===== config.mk =====
export PLATFORM = ihp-sg13g2
export DESIGN_NAME = regex_stream_feeder_flat
export DESIGN_NICKNAME = d
export VERILOG_FILES = /design/src/rtl/regex_pkg.sv /design/src/rtl/regex_stream_feeder_if.sv /design/src/rtl/regex_char_buf.sv /design/src/rtl/regex_stream_feeder.sv /design/src/flat_wrapper.sv
export SDC_FILE = /design/constraint.sdc
export NUM_CORES = 1
export LEC_CHECK = 0
export BUFFER_PORTS_ARGS = -buffer_cell sg13g2_buf_2
export CELL_PAD_IN_SITES_DETAIL_PLACEMENT = 1
export CELL_PAD_IN_SITES_GLOBAL_PLACEMENT = 2
export CORE_MARGIN = 22
export CORE_UTILIZATION = 49
export CTS_CLUSTER_DIAMETER = 40
export CTS_CLUSTER_SIZE = 4
export DETAILED_ROUTE_END_ITERATION = 10
export GPL_TIMING_DRIVEN = 0
export PLACE_DENSITY_LB_ADDON = 0.1
export SYNTH_ARGS = -nofsm -noshare
export SYNTH_HDL_FRONTEND = slang
export SYNTH_SLANG_ARGS = --single-unit

===== constraint.sdc =====
create_clock -name clk -period 2.81 [get_ports clk]
set_clock_uncertainty 0.1 [all_clocks]
set_input_delay 0 -clock clk [delete_from_list [all_inputs] [get_ports clk]]
set_output_delay 0 -clock clk [all_outputs]
set_load 0.005 [all_outputs]

===== src/rtl/regex_pkg.sv =====
// Shared types and constants for the regex matcher stimulus path.
package regex_pkg;

    localparam int unsigned DATA_W = 8;
    localparam int unsigned POS_W  = 32;

    // Matchers report this when they have no position to give.
    localparam logic [POS_W-1:0] NO_POS = '1;

    typedef enum logic [2:0] {
        StIdle,
        StMrst,
        StStream,
        StEnd,
        StDone
    } state_e;

endpackage


===== src/rtl/regex_stream_feeder_if.sv =====
// Character-stream link between the feeder (master) and a regex matcher (slave).
interface regex_stream_feeder_if #(
    parameter int unsigned DATA_W = regex_pkg::DATA_W,
    parameter int unsigned POS_W  = regex_pkg::POS_W
);

    logic              m_reset;
    logic [DATA_W-1:0] data;
    logic              stream_end;
    logic              m_match;
    logic [POS_W-1:0]  m_start_pos;
    logic [POS_W-1:0]  m_end_pos;

    modport master (
        output m_reset, data, stream_end,
        input  m_match, m_start_pos, m_end_pos
    );

    modport slave (
        input  m_reset, data, stream_end,
        output m_match, m_start_pos, m_end_pos
    );

endinterface


===== src/rtl/regex_char_buf.sv =====
// Character buffer: synchronous write, registered read that returns zero when not enabled.
module regex_char_buf #(
    parameter int unsigned DEPTH  = 64,
    parameter int unsigned ADDR_W = 6,
    parameter int unsigned DATA_W = regex_pkg::DATA_W
) (
    input  logic              clk,
    input  logic              reset,
    input  logic              wr_en,
    input  logic [ADDR_W-1:0] wr_addr,
    input  logic [DATA_W-1:0] wr_data,
    input  logic              rd_en,
    input  logic [ADDR_W-1:0] rd_addr,
    output logic [DATA_W-1:0] rd_data
);

    logic [DATA_W-1:0] mem_q [DEPTH];
    logic [DATA_W-1:0] rd_data_q, rd_data_d;

    always_ff @(posedge clk) begin
        if (wr_en) begin
            mem_q[wr_addr] <= wr_data;
        end
    end

    always_comb begin
        rd_data_d = '0;
        if (rd_en) begin
            rd_data_d = mem_q[rd_addr];
        end
    end

    always_ff @(posedge clk) begin
        if (reset) begin
            rd_data_q <= '0;
        end else begin
            rd_data_q <= rd_data_d;
        end
    end

    assign rd_data = rd_data_q;

endmodule


===== src/rtl/regex_stream_feeder.sv =====
// Loads a string, replays it one char per clock into a regex matcher and latches the
// first match the matcher reports.
module regex_stream_feeder #(
    parameter int unsigned DEPTH      = 64,
    parameter int unsigned ADDR_W     = 6,
    parameter int unsigned DATA_W     = regex_pkg::DATA_W,
    parameter int unsigned POS_W      = regex_pkg::POS_W,
    parameter int unsigned END_CYCLES = 2
) (
    input  logic                clk,
    input  logic                reset,
    input  logic                wr_en,
    input  logic [DATA_W-1:0]   wr_data,
    output logic                wr_full,
    output logic [ADDR_W:0]     len,
    input  logic                start,
    input  logic                clr,
    output logic                busy,
    regex_stream_feeder_if.master mif,
    output logic                done,
    output logic                result_match,
    output logic [POS_W-1:0]    result_start,
    output logic [POS_W-1:0]    result_end
);

    import regex_pkg::*;

    localparam int unsigned    EndW    = (END_CYCLES > 1) ? $clog2(END_CYCLES) : 1;
    localparam logic [EndW-1:0] EndLast = EndW'(END_CYCLES - 1);
    localparam logic [ADDR_W:0] FullCnt = (ADDR_W + 1)'(DEPTH);

    state_e            state_q, state_d;
    logic [ADDR_W:0]   count_q, count_d;
    logic [ADDR_W-1:0] rd_ptr_q, rd_ptr_d;
    logic [EndW-1:0]   end_cnt_q, end_cnt_d;
    logic              m_reset_q, m_reset_d;
    logic              stream_end_q, stream_end_d;
    logic              busy_q, busy_d;
    logic              done_q, done_d;
    logic              wr_full_q, wr_full_d;
    logic              res_match_q, res_match_d;
    logic [POS_W-1:0]  res_start_q, res_start_d;
    logic [POS_W-1:0]  res_end_q, res_end_d;
    logic              buf_we, buf_re;
    logic [ADDR_W-1:0] shown_idx;
    logic [ADDR_W:0]   last_idx;

    // rd_ptr runs one ahead of the char on data, so the char on display is rd_ptr-1.
    assign shown_idx = rd_ptr_q - 1'b1;
    assign last_idx  = count_q - 1'b1;

    always_comb begin
        state_d      = state_q;
        count_d      = count_q;
        rd_ptr_d     = rd_ptr_q;
        end_cnt_d    = end_cnt_q;
        m_reset_d    = 1'b0;
        stream_end_d = 1'b0;
        busy_d       = 1'b0;
        done_d       = 1'b0;
        res_match_d  = res_match_q;
        res_start_d  = res_start_q;
        res_end_d    = res_end_q;
        buf_we       = 1'b0;
        buf_re       = 1'b0;

        if ((state_q == StStream || state_q == StEnd) && mif.m_match && !res_match_q) begin
            res_match_d = 1'b1;
            res_start_d = mif.m_start_pos;
            res_end_d   = mif.m_end_pos;
        end

        unique case (state_q)
            StIdle, StDone: begin
                done_d = (state_q == StDone);
                if (clr) begin
                    state_d     = StIdle;
                    count_d     = '0;
                    done_d      = 1'b0;
                    res_match_d = 1'b0;
                    res_start_d = '0;
                    res_end_d   = '0;
                end else if (start) begin
                    res_match_d = 1'b0;
                    res_start_d = '0;
                    res_end_d   = '0;
                    if (count_q == '0) begin
                        state_d = StDone;
                        done_d  = 1'b1;
                    end else begin
                        state_d   = StMrst;
                        done_d    = 1'b0;
                        m_reset_d = 1'b1;
                        busy_d    = 1'b1;
                        rd_ptr_d  = '0;
                    end
                end else if (wr_en && state_q == StIdle && count_q != FullCnt) begin
                    buf_we  = 1'b1;
                    count_d = count_q + 1'b1;
                end
            end
            StMrst: begin
                state_d  = StStream;
                busy_d   = 1'b1;
                buf_re   = 1'b1;
                rd_ptr_d = rd_ptr_q + 1'b1;
            end
            StStream: begin
                busy_d = 1'b1;
                if (shown_idx == last_idx[ADDR_W-1:0]) begin
                    state_d      = StEnd;
                    stream_end_d = 1'b1;
                    end_cnt_d    = '0;
                end else begin
                    buf_re   = 1'b1;
                    rd_ptr_d = rd_ptr_q + 1'b1;
                end
            end
            StEnd: begin
                if (end_cnt_q == EndLast) begin
                    state_d = StDone;
                    done_d  = 1'b1;
                end else begin
                    busy_d       = 1'b1;
                    stream_end_d = 1'b1;
                    end_cnt_d    = end_cnt_q + 1'b1;
                end
            end
            default: state_d = StIdle;
        endcase

        wr_full_d = (count_d == FullCnt);
    end

    always_ff @(posedge clk) begin
        if (reset) begin
            state_q      <= StIdle;
            count_q      <= '0;
            rd_ptr_q     <= '0;
            end_cnt_q    <= '0;
            m_reset_q    <= 1'b0;
            stream_end_q <= 1'b0;
            busy_q       <= 1'b0;
            done_q       <= 1'b0;
            wr_full_q    <= 1'b0;
            res_match_q  <= 1'b0;
            res_start_q  <= '0;
            res_end_q    <= '0;
        end else begin
            state_q      <= state_d;
            count_q      <= count_d;
            rd_ptr_q     <= rd_ptr_d;
            end_cnt_q    <= end_cnt_d;
            m_reset_q    <= m_reset_d;
            stream_end_q <= stream_end_d;
            busy_q       <= busy_d;
            done_q       <= done_d;
            wr_full_q    <= wr_full_d;
            res_match_q  <= res_match_d;
            res_start_q  <= res_start_d;
            res_end_q    <= res_end_d;
        end
    end

    regex_char_buf #(
        .DEPTH  (DEPTH),
        .ADDR_W (ADDR_W),
        .DATA_W (DATA_W)
    ) u_char_buf (
        .clk     (clk),
        .reset   (reset),
        .wr_en   (buf_we),
        .wr_addr (count_q[ADDR_W-1:0]),
        .wr_data (wr_data),
        .rd_en   (buf_re),
        .rd_addr (rd_ptr_q),
        .rd_data (mif.data)
    );

    assign mif.m_reset    = m_reset_q;
    assign mif.stream_end = stream_end_q;
    assign wr_full        = wr_full_q;
    assign len            = count_q;
    assign busy           = busy_q;
    assign done           = done_q;
    assign result_match   = res_match_q;
    assign result_start   = res_start_q;
    assign result_end     = res_end_q;

endmodule


===== src/flat_wrapper.sv =====
// flat-port wrapper written by rule: the top's interface ports become plain ports
module regex_stream_feeder_flat import regex_pkg::*;
#(
    parameter int unsigned DEPTH      = 64,
    parameter int unsigned ADDR_W     = 6,
    parameter int unsigned DATA_W     = regex_pkg::DATA_W,
    parameter int unsigned POS_W      = regex_pkg::POS_W,
    parameter int unsigned END_CYCLES = 2
)
  (clk, reset, wr_en, wr_data, wr_full, len, start, clr, busy, done, result_match, result_start, result_end, mif_m_reset, mif_data, mif_stream_end, mif_m_match, mif_m_start_pos, mif_m_end_pos);
  regex_stream_feeder_if #(.DATA_W(DATA_W), .POS_W(POS_W)) mif_i ();
  input  logic clk;
  input  logic reset;
  input  logic wr_en;
  input  logic [DATA_W-1:0] wr_data;
  output logic wr_full;
  output logic [ADDR_W:0] len;
  input  logic start;
  input  logic clr;
  output logic busy;
  output logic done;
  output logic result_match;
  output logic [POS_W-1:0] result_start;
  output logic [POS_W-1:0] result_end;
  output wire logic [$bits(mif_i.m_reset)-1:0] mif_m_reset;
  output wire logic [$bits(mif_i.data)-1:0] mif_data;
  output wire logic [$bits(mif_i.stream_end)-1:0] mif_stream_end;
  input wire logic [$bits(mif_i.m_match)-1:0] mif_m_match;
  input wire logic [$bits(mif_i.m_start_pos)-1:0] mif_m_start_pos;
  input wire logic [$bits(mif_i.m_end_pos)-1:0] mif_m_end_pos;
  assign mif_m_reset = mif_i.m_reset;
  assign mif_data = mif_i.data;
  assign mif_stream_end = mif_i.stream_end;
  assign mif_i.m_match = mif_m_match;
  assign mif_i.m_start_pos = mif_m_start_pos;
  assign mif_i.m_end_pos = mif_m_end_pos;
  regex_stream_feeder #(.DEPTH(DEPTH), .ADDR_W(ADDR_W), .DATA_W(DATA_W), .POS_W(POS_W), .END_CYCLES(END_CYCLES)) u_core (.clk(clk), .reset(reset), .wr_en(wr_en), .wr_data(wr_data), .wr_full(wr_full), .len(len), .start(start), .clr(clr), .busy(busy), .mif(mif_i), .done(done), .result_match(result_match), .result_start(result_start), .result_end(result_end));
endmodule

==> results.sh, run 1 <==
export IMPL_rows=85
export IMPL_dpl_hpwl_um=111000
export IMPL_ios=163
export IMPL_timing_final_crit_period_ns=2.73
export IMPL_synth_top_area_frac=0.574
export IMPL_power_mw=28.2
export IMPL_fmax_mhz=366
export IMPL_drcViolationCount=0
export IMPL_r2r_end="u_core.u_char_buf.rd_data[3]"
export IMPL_pre_cts_ws_ns=-0.646
export IMPL_synth_simple_gate_area_share=0.0639
export IMPL_fin_ws_ns=0.0800
export IMPL_maxCapViolations=0
export IMPL_start_util=0.496
export IMPL_dieWidth_um=369
export IMPL_r2r_start="u_core.rd_ptr_q[1]"
export IMPL_clk_pin_slew_worst_paths_ns=0.02
export IMPL_synth_largest_area_cell="dfrbpq_1"
export IMPL_ys_warn_count=1
export IMPL_synth_comb_area_leader="multiplexers"
export IMPL_wirelength_um=155000
export IMPL_dr_total_vias=21300
export IMPL_drv_fanout=1
export IMPL_cts_max_path_buffers=4
export IMPL_cp_max_fo=8
export IMPL_cpPeakStageDelay_ns=0.44
export IMPL_yosysUniqueCellTypes=33
export IMPL_cp_start_kind="register"
export IMPL_wl_metal2_um=78300
export IMPL_clkLatencyLatePin_ns=0.41
export IMPL_crit_start="u_core.rd_ptr_q[1]"
export IMPL_avgSynthCellArea_sq_um=24.6
export IMPL_fin_setup_tns_ns=0
export IMPL_synthXorXnorAreaFrac=0.00420
export IMPL_violations="max-fanout violations"
export IMPL_vias_per_cell=6.37
export IMPL_grt_usage=0.147
export IMPL_num_antenna_cells=0
export IMPL_tritoncts="built"
export IMPL_synth_cells=2107
export IMPL_ir_worst_vdd_v=0.00792
export IMPL_maxSlewViolCount=0
export IMPL_endpoint="u_core.u_char_buf.rd_data[3]"
export IMPL_taps=0
export IMPL_grt_overflow_total=0
export IMPL_ant_nets=0
export IMPL_setup_viol=0
export IMPL_syn2layout_area_growth_pct=35.3
export IMPL_worst_r2r_path_depth=10
export IMPL_cp_top_family="buffers and inverters"
export IMPL_synth_area_top_cells="dfrbpq_1, mux2_1, mux4_1, nand2_1, buf_1"
export IMPL_wl_metal3_um=67600
export IMPL_cp_required_ns=2.93
export IMPL_hold_depth=4
export IMPL_r2r_slack_ns=0.08
export IMPL_netlist_area_sq_um=51800
export IMPL_grt_pass1_vias=22200
export IMPL_fin_crit_sh=0.972
export IMPL_cp_arrival_ns=2.85
export IMPL_cts_root_buffer_cell="buf_16"
export IMPL_die_h_um=369
export IMPL_cts_sinks=607
export IMPL_crit_type="register to register"
export IMPL_layout_drive_gt1_share=0.162
export IMPL_path_common_cell="buf_1"
export IMPL_place_area_sq_um=58600
export IMPL_cp_depth=10
export IMPL_finalInstanceArea_sq_um=70100
export IMPL_grt_pass1_wl_um=215000
export IMPL_ys_ff_latch=607
export IMPL_slew_headroom=0.767
export IMPL_cp_cell_sequence="buf_8, buf_2, buf_1, buf_1, buf_1, mux4_1, nor2_1, nor4_1, a22oi_1, a21oi_1"
export IMPL_power_density_nw_per_um2=402
export IMPL_antenna_found_initial=1
export IMPL_tightest_slew_ns=0.583
export IMPL_postCtsSetupRepairBufs=0
export IMPL_hold_path_class="input port to register"
export IMPL_metal4_wirelength_um=9220
export IMPL_grt_setup_unrepaired="false"
export IMPL_grt_max_degree=17
export IMPL_final_nets=3385
export IMPL_end_kind="register"
export IMPL_hold_slack_ns=0.0544
export IMPL_crit_buf_inv=5
export IMPL_drtPass1Iterations=4
export IMPL_fp_coreArea_sq_um=104000
export IMPL_yosysSeqAreaShare=0.574
export IMPL_first_iter_violations=1552
export IMPL_cpMaxStageDelayCell="buf_1"
export IMPL_synth_compound_area_frac=0.0351
export IMPL_h_tree_depth=5
export IMPL_yosys_mux_area_fraction=0.276
export IMPL_wl_per_cell_um=46.5
export IMPL_die_area_sq_um=136000
export IMPL_numCtsBuffers=212
export IMPL_power_leakage_nw=2440
export IMPL_io_buffers=152
export IMPL_top_layer="Metal5"
export IMPL_status="complete, but fails checks"
export IMPL_gp_congestion=0.555
export IMPL_finalHoldViolations=0
[area by class of cell]
class	count	area, sq um
Buffer	244	2360
Tie cell	607	4410
Fill cell	5555	34400
Sequential cell	607	29700
Multi-Input combinational cell	1243	19600
Clock buffer	215	9750
Inverter	12	65.3
Timing Repair Buffer	380	3910
Clock inverter	34	205
[power by group]
part,switching (mW),internal [mW],total (mW)
Clock,3.99,11.1,15.1
Combinational,0.657,0.574,1.23
Sequential,0.0221,11.8,11.8
[per-stage QoR]
| step | utilization | cells |
|---|---|---|
| after floorplan | - | 2713 |
| after global placement | 0.551 | 2865 |
| after detailed placement | 0.561 | 3003 |
| after CTS | 0.671 | 3341 |
| after global routing | 0.671 | 3342 |
| final | 0.671 | 3342 |
[logic make-up (layout without fill, tap and decap cells)]
family | count (synthesis) | after routing
flip-flops | 607 | 607
buffers and inverters | 256 | 885
other | 1 | 607
AO/OA/AOI/OAI | 183 | 183
AND/OR/NAND/NOR | 396 | 396
XOR/XNOR | 15 | 15
multiplexers | 649 | 649
[how the worst min path moves through the flow]
stage,from,to
after floorplan,mif_m_end_pos[31],u_core.result_end[31]
after global placement,mif_m_end_pos[15],u_core.result_end[15]
after detailed placement,mif_m_start_pos[31],u_core.result_start[31]
after CTS,mif_m_end_pos[15],u_core.result_end[15]
after global routing,mif_m_start_pos[14],u_core.result_start[14]
final,mif_m_end_pos[15],u_core.result_end[15]
[synth_stat cells]
master / number
nand2_1: 190
a221oi_1: 17
nor3_1: 21
nor2b_1: 9
dfrbpq_1: 607
mux2_1: 524
xor2_1: 7
and2_1: 12
nand3b_1: 8
buf_4: 52
nor2_2: 5
and4_1: 2
nand2b_1: 41
and3_1: 3
or2_1: 5
xnor2_1: 8
nand3_1: 22
tiehi: 1
nor4_2: 5
or3_1: 3
buf_2: 73
nor2_1: 57
or4_1: 2
a22oi_1: 24
o21ai_1: 53
nor4_1: 4
inv_1: 12
nand4_1: 7
buf_1: 114
buf_8: 5
a21o_1: 6
mux4_1: 125
a21oi_1: 83
[state kept, by name, summed over array words and instances, names as in the netlist]
signal                     cells
u_core.busy                    1
u_core.done                    1
u_core.end_cnt_q               1
u_core.len                     7
u_core.mif.m_reset             1
u_core.mif.stream_end          1
u_core.rd_ptr_q                6
u_core.result_end             32
u_core.result_match            1
u_core.result_start           32
u_core.state_q                 3
u_core.u_char_buf.mem_q      512
u_core.u_char_buf.rd_data      8
u_core.wr_full                 1
[per-layer routing]
metal	vias to the layer above	track usage
Metal5	-	0.000249
Metal3	694	0.229
Metal4	18	0.0184
Metal2	10600	0.353
Metal1	10000	-
[cells in the final DEF (no fill, tap or decap)]
master,Yosys,layout
or4_1,2,2
nand3_1,22,22
mux4_1,125,125
nand4_1,7,7
a21o_1,6,6
buf_16,0,215
xnor2_1,8,8
nand3b_1,8,8
nand2b_1,41,41
xor2_1,7,7
tiehi,1,607
and2_1,12,12
buf_4,52,56
dlygate4sd3_1,0,90
and3_1,3,3
inv_1,12,35
nor4_1,4,4
a22oi_1,24,24
nor3_1,21,21
nor2_1,57,57
nor2b_1,9,9
dfrbpq_1,607,607
a21oi_1,83,83
and4_1,2,2
a221oi_1,17,17
o21ai_1,53,53
buf_2,73,244
nor4_2,5,5
buf_1,114,229
nand2_1,190,190
inv_2,0,11
or3_1,3,3
buf_8,5,5
or2_1,5,5
nor2_2,5,5
mux2_1,524,524
[worst register-to-register path, stage delays in order (launching register included)]
cell      delay (ns)
dfrbpq_1        0.18
buf_8           0.08
buf_2           0.14
buf_1           0.44
buf_1           0.25
buf_1           0.41
mux4_1          0.22
nor2_1          0.05
nor4_1          0.31
a22oi_1         0.16
a21oi_1         0.21
[repair_timing]
item / 4_1_cts / 5_1_grt
pin swaps: 2 / 2
hold buffers: 89 / 1
hold endpoints to repair: 116 / 1
setup endpoints to repair: 12 / 8
resized for setup: 21 / 6
Power figures use the tool's default switching activity.
==> run 2, diff against run 1 <==
--- a/config.mk
+++ b/config.mk
@@ -7,9 +7,9 @@
 export LEC_CHECK = 0
 export BUFFER_PORTS_ARGS = -buffer_cell sg13g2_buf_2
 export CELL_PAD_IN_SITES_DETAIL_PLACEMENT = 1
-export CELL_PAD_IN_SITES_GLOBAL_PLACEMENT = 2
+export CELL_PAD_IN_SITES_GLOBAL_PLACEMENT = 1
 export CORE_MARGIN = 22
-export CORE_UTILIZATION = 49
+export CORE_UTILIZATION = 56
 export CTS_CLUSTER_DIAMETER = 40
 export CTS_CLUSTER_SIZE = 4
 export DETAILED_ROUTE_END_ITERATION = 10
==> results.sh, run 2 (synthesis gave the netlist of run 1 again) <==
export IMPL_status="complete, but fails checks"
export IMPL_violations="max-fanout violations, negative setup slack"
export IMPL_endpoint="u_core.u_char_buf.rd_data[0]"
export IMPL_cp_start_kind="register"
export IMPL_cts_max_path_buffers=4
export IMPL_die_h_um=348
export IMPL_power_density_nw_per_um2=413
export IMPL_numCtsBuffers=209
export IMPL_slew_headroom=0.773
export IMPL_drv_fanout=1
export IMPL_drtPass1Iterations=5
export IMPL_antenna_found_initial=1
export IMPL_setup_viol=8
export IMPL_hold_path_class="input port to register"
export IMPL_final_nets=3388
export IMPL_cp_max_fo=8
export IMPL_die_area_sq_um=121000
export IMPL_grt_usage=0.198
export IMPL_cp_required_ns=2.93
export IMPL_rows=80
export IMPL_maxSlewViolCount=0
export IMPL_grt_overflow_total=0
export IMPL_first_iter_violations=3627
export IMPL_fmax_mhz=331
export IMPL_cp_depth=11
export IMPL_grt_pass1_vias=24500
export IMPL_crit_type="register to register"
export IMPL_timing_final_crit_period_ns=3.02
export IMPL_drcViolationCount=0
export IMPL_cpMaxStageDelayCell="a21oi_1"
export IMPL_cpPeakStageDelay_ns=0.31
export IMPL_layout_drive_gt1_share=0.162
export IMPL_cp_arrival_ns=3.14
export IMPL_tightest_slew_ns=0.570
export IMPL_cts_sinks=607
export IMPL_power_leakage_nw=1640
export IMPL_ios=163
export IMPL_r2r_start="u_core.len[4]"
export IMPL_r2r_slack_ns=-0.21
export IMPL_dp_cells=3002
export IMPL_path_common_cell="buf_1"
export IMPL_syn2layout_area_growth_pct=34.9
export IMPL_start_util=0.564
export IMPL_io_buffers=152
export IMPL_vias_per_cell=8.00
export IMPL_cp_cell_sequence="buf_4, buf_1, inv_1, a22oi_1, or4_1, buf_8, buf_1, o21ai_1, buf_8, buf_1, a21oi_1"
export IMPL_ant_nets=0
export IMPL_fin_crit_sh=1.07
export IMPL_ir_worst_vdd_v=0.00525
export IMPL_fp_coreArea_sq_um=91900
export IMPL_h_tree_depth=5
export IMPL_taps=0
export IMPL_cts_root_buffer_cell="buf_16"
export IMPL_grt_max_degree=17
export IMPL_cp_top_family="buffers and inverters"
export IMPL_dpl_hpwl_um=111000
export IMPL_tritoncts="built"
export IMPL_crit_buf_inv=7
export IMPL_postCtsSetupRepairBufs=0
export IMPL_dieWidth_um=348
export IMPL_wirelength_um=218000
export IMPL_maxCapViolations=0
export IMPL_fill_cells=4500
export IMPL_dr_total_vias=26700
export IMPL_finalHoldViolations=0
export IMPL_final_cell_mix="dfrbpq_1, tiehi, mux2_1, buf_2, buf_1"
export IMPL_fin_setup_tns_ns=-0.949
export IMPL_grt_pass1_wl_um=255000
export IMPL_crit_start="u_core.len[4]"
export IMPL_hold_slack_ns=0.0620
export IMPL_end_kind="register"
export IMPL_worst_r2r_path_depth=11
export IMPL_gp_congestion=0.560
export IMPL_wl_per_cell_um=65.6
export IMPL_r2r_end="u_core.u_char_buf.rd_data[0]"
export IMPL_clk_pin_slew_worst_paths_ns=0.02
export IMPL_stdcell_count=3331
export IMPL_fin_ws_ns=-0.210
export IMPL_largest_reg_flops=512
export IMPL_clkLatencyLatePin_ns=0.44
export IMPL_regMostFlops="u_core.u_char_buf.mem_q"
export IMPL_num_antenna_cells=0
## run 2: how the worst min path moves through the flow
stage	from	end	slack (ns)	cells past startpoint
floorplan	mif_m_end_pos[31]	u_core.result_end[31]	0.003	2
global placement	mif_m_start_pos[2]	u_core.result_start[2]	0.07	3
detailed placement	mif_m_start_pos[8]	u_core.result_start[8]	0.08	3
CTS	mif_m_end_pos[19]	u_core.result_end[19]	0.0006	4
global route	mif_m_start_pos[10]	u_core.result_start[10]	0.002	4
finish	mif_m_start_pos[13]	u_core.result_start[13]	0.06	4
## run 2: cell type report
cell class,count,area [sq um],area share
inverter,12,65.3,0.000935
timing repair buffer,386,4070,0.0582
buffer,244,2370,0.0339
tie,607,4410,0.0630
sequential,607,29700,0.426
clock inverter,23,134,0.00192
clock buffer,209,9480,0.136
multi-input combinational,1243,19600,0.281
## run 2: metrics by stage
| stage | total power, mW | worst slack (ns) | util | instance area, sq um |
|---|---|---|---|---|
| finish | 28.9 | -0.210 | 0.761 | 69900 |
| global route | 29.0 | -0.157 | 0.761 | 69900 |
| CTS | 27.8 | 0.000334 | 0.758 | 69700 |
| detailed placement | 13.0 | -0.717 | 0.637 | 58600 |
| global placement | 12.9 | 0.407 | 0.627 | 57600 |
| floorplan | 12.6 | 1.25 | - | 56200 |
## run 2: what timing repair did
action	4_1_cts	5_1_grt
endpoints found under the hold margin	115	8
pin swaps	1	3
resized for setup	25	20
hold buffers	88	8
setup endpoints to repair	13	8
## run 2: power by group
group	switching [mW]	total [mW]	internal, mW
combinational	0.837	1.42	0.585
sequential	0.0321	11.8	11.8
clock	4.79	15.6	10.8
total	5.66	28.9	23.2
## run 2: metal layers
metal	vias up	global-route usage	wire length [um]
Metal3	2833	0.284	83800
Metal1	9964	-	-
Metal5	-	0.00154	2050
Metal2	13700	0.476	97300
Metal4	198	0.0549	35300
## run 2: worst register-to-register path, stage by stage (launching register included)
cell and delay (ns):
dfrbpq_1 0.25, buf_4 0.15, buf_1 0.25, inv_1 0.27, a22oi_1 0.29, or4_1 0.24
buf_8 0.11, buf_1 0.26, o21ai_1 0.19, buf_8 0.14, buf_1 0.25, a21oi_1 0.31
==> run 3, diff against run 2 <==
--- a/config.mk
+++ b/config.mk
@@ -8,6 +8,7 @@
 export BUFFER_PORTS_ARGS = -buffer_cell sg13g2_buf_2
 export CELL_PAD_IN_SITES_DETAIL_PLACEMENT = 1
 export CELL_PAD_IN_SITES_GLOBAL_PLACEMENT = 1
+export CORE_ASPECT_RATIO = 1.1
 export CORE_MARGIN = 22
 export CORE_UTILIZATION = 56
 export CTS_CLUSTER_DIAMETER = 40
==> results.sh, run 3 (synthesis gave the netlist of run 1 again) <==
export IMPL_fmax_mhz=348
export IMPL_wirelength_um=210000
export IMPL_largest_reg_flops=512
export IMPL_cp_arrival_ns=3.05
export IMPL_fp_coreArea_sq_um=91900
export IMPL_drtPass1Iterations=5
export IMPL_power_leakage_nw=1650
export IMPL_cp_required_ns=2.99
export IMPL_crit_type="register to register"
export IMPL_grt_overflow_total=0
export IMPL_cts_max_path_buffers=4
export IMPL_start_util=0.563
export IMPL_num_antenna_cells=0
export IMPL_cpMaxStageDelayCell="a22oi_1"
export IMPL_clk_pin_slew_worst_paths_ns=0.02
export IMPL_final_nets=3383
export IMPL_grt_usage=0.189
export IMPL_ir_worst_vdd_v=0.0163
export IMPL_timing_final_crit_period_ns=2.87
export IMPL_worst_r2r_path_depth=10
export IMPL_status="complete, but fails checks"
export IMPL_layout_drive_gt1_share=0.162
export IMPL_clkLatencyLatePin_ns=0.42
export IMPL_end_kind="register"
export IMPL_fin_util=0.759
export IMPL_finalInstanceArea_sq_um=69800
export IMPL_final_cell_mix="dfrbpq_1, tiehi, mux2_1, buf_2, buf_1"
export IMPL_drcViolationCount=0
export IMPL_cts_root_buffer_cell="buf_16"
export IMPL_die_h_um=363
export IMPL_wl_per_cell_um=63.3
export IMPL_dpl_hpwl_um=107000
export IMPL_power_mw=28.6
export IMPL_cp_start_kind="register"
export IMPL_ant_nets=0
export IMPL_fin_setup_tns_ns=-0.0616
export IMPL_taps=0
export IMPL_tightest_slew_ns=0.543
export IMPL_cp_max_fo=8
export IMPL_violations="max-fanout violations, negative setup slack"
export IMPL_grt_pass1_vias=24400
export IMPL_power_density_nw_per_um2=411
export IMPL_cp_cell_sequence="buf_4, buf_4, buf_2, buf_2, buf_2, mux4_1, a22oi_1, nand3b_1, a22oi_1, nor2_1"
export IMPL_finalHoldViolations=0
export IMPL_cp_depth=10
export IMPL_io_buffers=152
export IMPL_fin_crit_sh=1.02
export IMPL_crit_buf_inv=5
export IMPL_regMostFlops="u_core.u_char_buf.mem_q"
export IMPL_grt_max_degree=17
export IMPL_hold_path_class="input port to register"
export IMPL_min_from="mif_m_end_pos[4]"
export IMPL_first_iter_violations=3248
export IMPL_antenna_found_initial=0
export IMPL_numCtsBuffers=207
export IMPL_path_common_cell="buf_2"
export IMPL_tritoncts="built"
export IMPL_cp_top_family="buffers and inverters"
export IMPL_vias_per_cell=7.89
export IMPL_r2r_start="u_core.rd_ptr_q[2]"
export IMPL_gp_congestion=0.564
export IMPL_grt_pass1_wl_um=245000
export IMPL_slew_headroom=0.783
export IMPL_hold_depth=4
export IMPL_dr_total_vias=26200
export IMPL_cpPeakStageDelay_ns=0.34
export IMPL_die_area_sq_um=121000
export IMPL_cts_sinks=607
export IMPL_drv_fanout=1
export IMPL_fin_ws_ns=-0.0616
export IMPL_hold_end="u_core.result_end[4]"
export IMPL_r2r_slack_ns=-0.06
export IMPL_h_tree_depth=5
export IMPL_place_area_sq_um=58600
export IMPL_syn2layout_area_growth_pct=34.7
export IMPL_setup_viol=1
export IMPL_rows=84
export IMPL_r2r_end="u_core.u_char_buf.rd_data[4]"
export IMPL_maxCapViolations=0
export IMPL_ios=163
export IMPL_dieWidth_um=334
export IMPL_maxSlewViolCount=0
run 3: cell types whose count changed in the layout (fill, tap and decap cells not counted), sizes merged:
| cell | change |
|---|---|
| inv | -6 |
| dlygate4sd3 | -3 |
run 3: repair_timing:
action                                  in CTS  in global routing
endpoints found under the setup margin      10                  6
hold buffers                                92                  1
pin swaps                                    3                  3
gates resized for setup                     25                 13
endpoints found under the hold margin      115                  1
setup buffers                                0                  0
run 3: where the power goes:
part / switching [mW] / internal (mW) / total, mW
logic: 0.790 / 0.580 / 1.37
clock network: 4.62 / 10.8 / 15.4
registers: 0.0363 / 11.8 / 11.8
run 3: how the worst max path moves through the flow:
stage | start | end | slack (ns)
after CTS | u_core.rd_ptr_q[1] | u_core.u_char_buf.rd_data[4] | 0.06
after global routing | u_core.rd_ptr_q[2] | u_core.u_char_buf.rd_data[4] | -0.16
after global placement | u_core.rd_ptr_q[0] | u_core.u_char_buf.rd_data[5] | 0.46
after floorplan | u_core.rd_ptr_q[1] | u_core.rd_ptr_q[0] | 1.25
final | u_core.rd_ptr_q[2] | u_core.u_char_buf.rd_data[4] | -0.06
after detailed placement | u_core.rd_ptr_q[2] | u_core.u_char_buf.rd_data[4] | -0.45
run 3: layer usage:
metal | vias to the layer above | GRT usage | wire, um
Metal1 | 9956 | - | -
Metal2 | 13600 | 0.461 | 96500
Metal3 | 2545 | 0.272 | 80600
Metal4 | 159 | 0.0468 | 31400
Metal5 | - | 0.00152 | 1670
run 3: per-stage QoR:
| stage | hold slack, ns | setup slack [ns] | instances |
|---|---|---|---|
| after detailed placement | 0.0727 | -0.450 | 3002 |
| after global routing | 0.0132 | -0.162 | 3322 |
| after CTS | 0.00130 | 0.0573 | 3320 |
| after global placement | 0.0723 | 0.464 | 2865 |
| final | 0.0688 | -0.0616 | 3322 |
| after floorplan | 0.00317 | 1.25 | 2713 |
run 3: tightest hold or removal path, cell delays in order:
cell	delay, ns
dlygate4sd3_1	0.36
buf_2	0.08
nand2_1	0.03
a21oi_1	0.06
run 3: area by class of cell:
type                       instances  area [sq um]
buffer                           244          2360
clock buffer                     209          9480
clock inverter                    17           107
fill                            4518         22100
inverter                          12          65.3
multi-input combinational       1243         19600
sequential                       607         29700
tie                              607          4410
timing repair buffer             383          4000
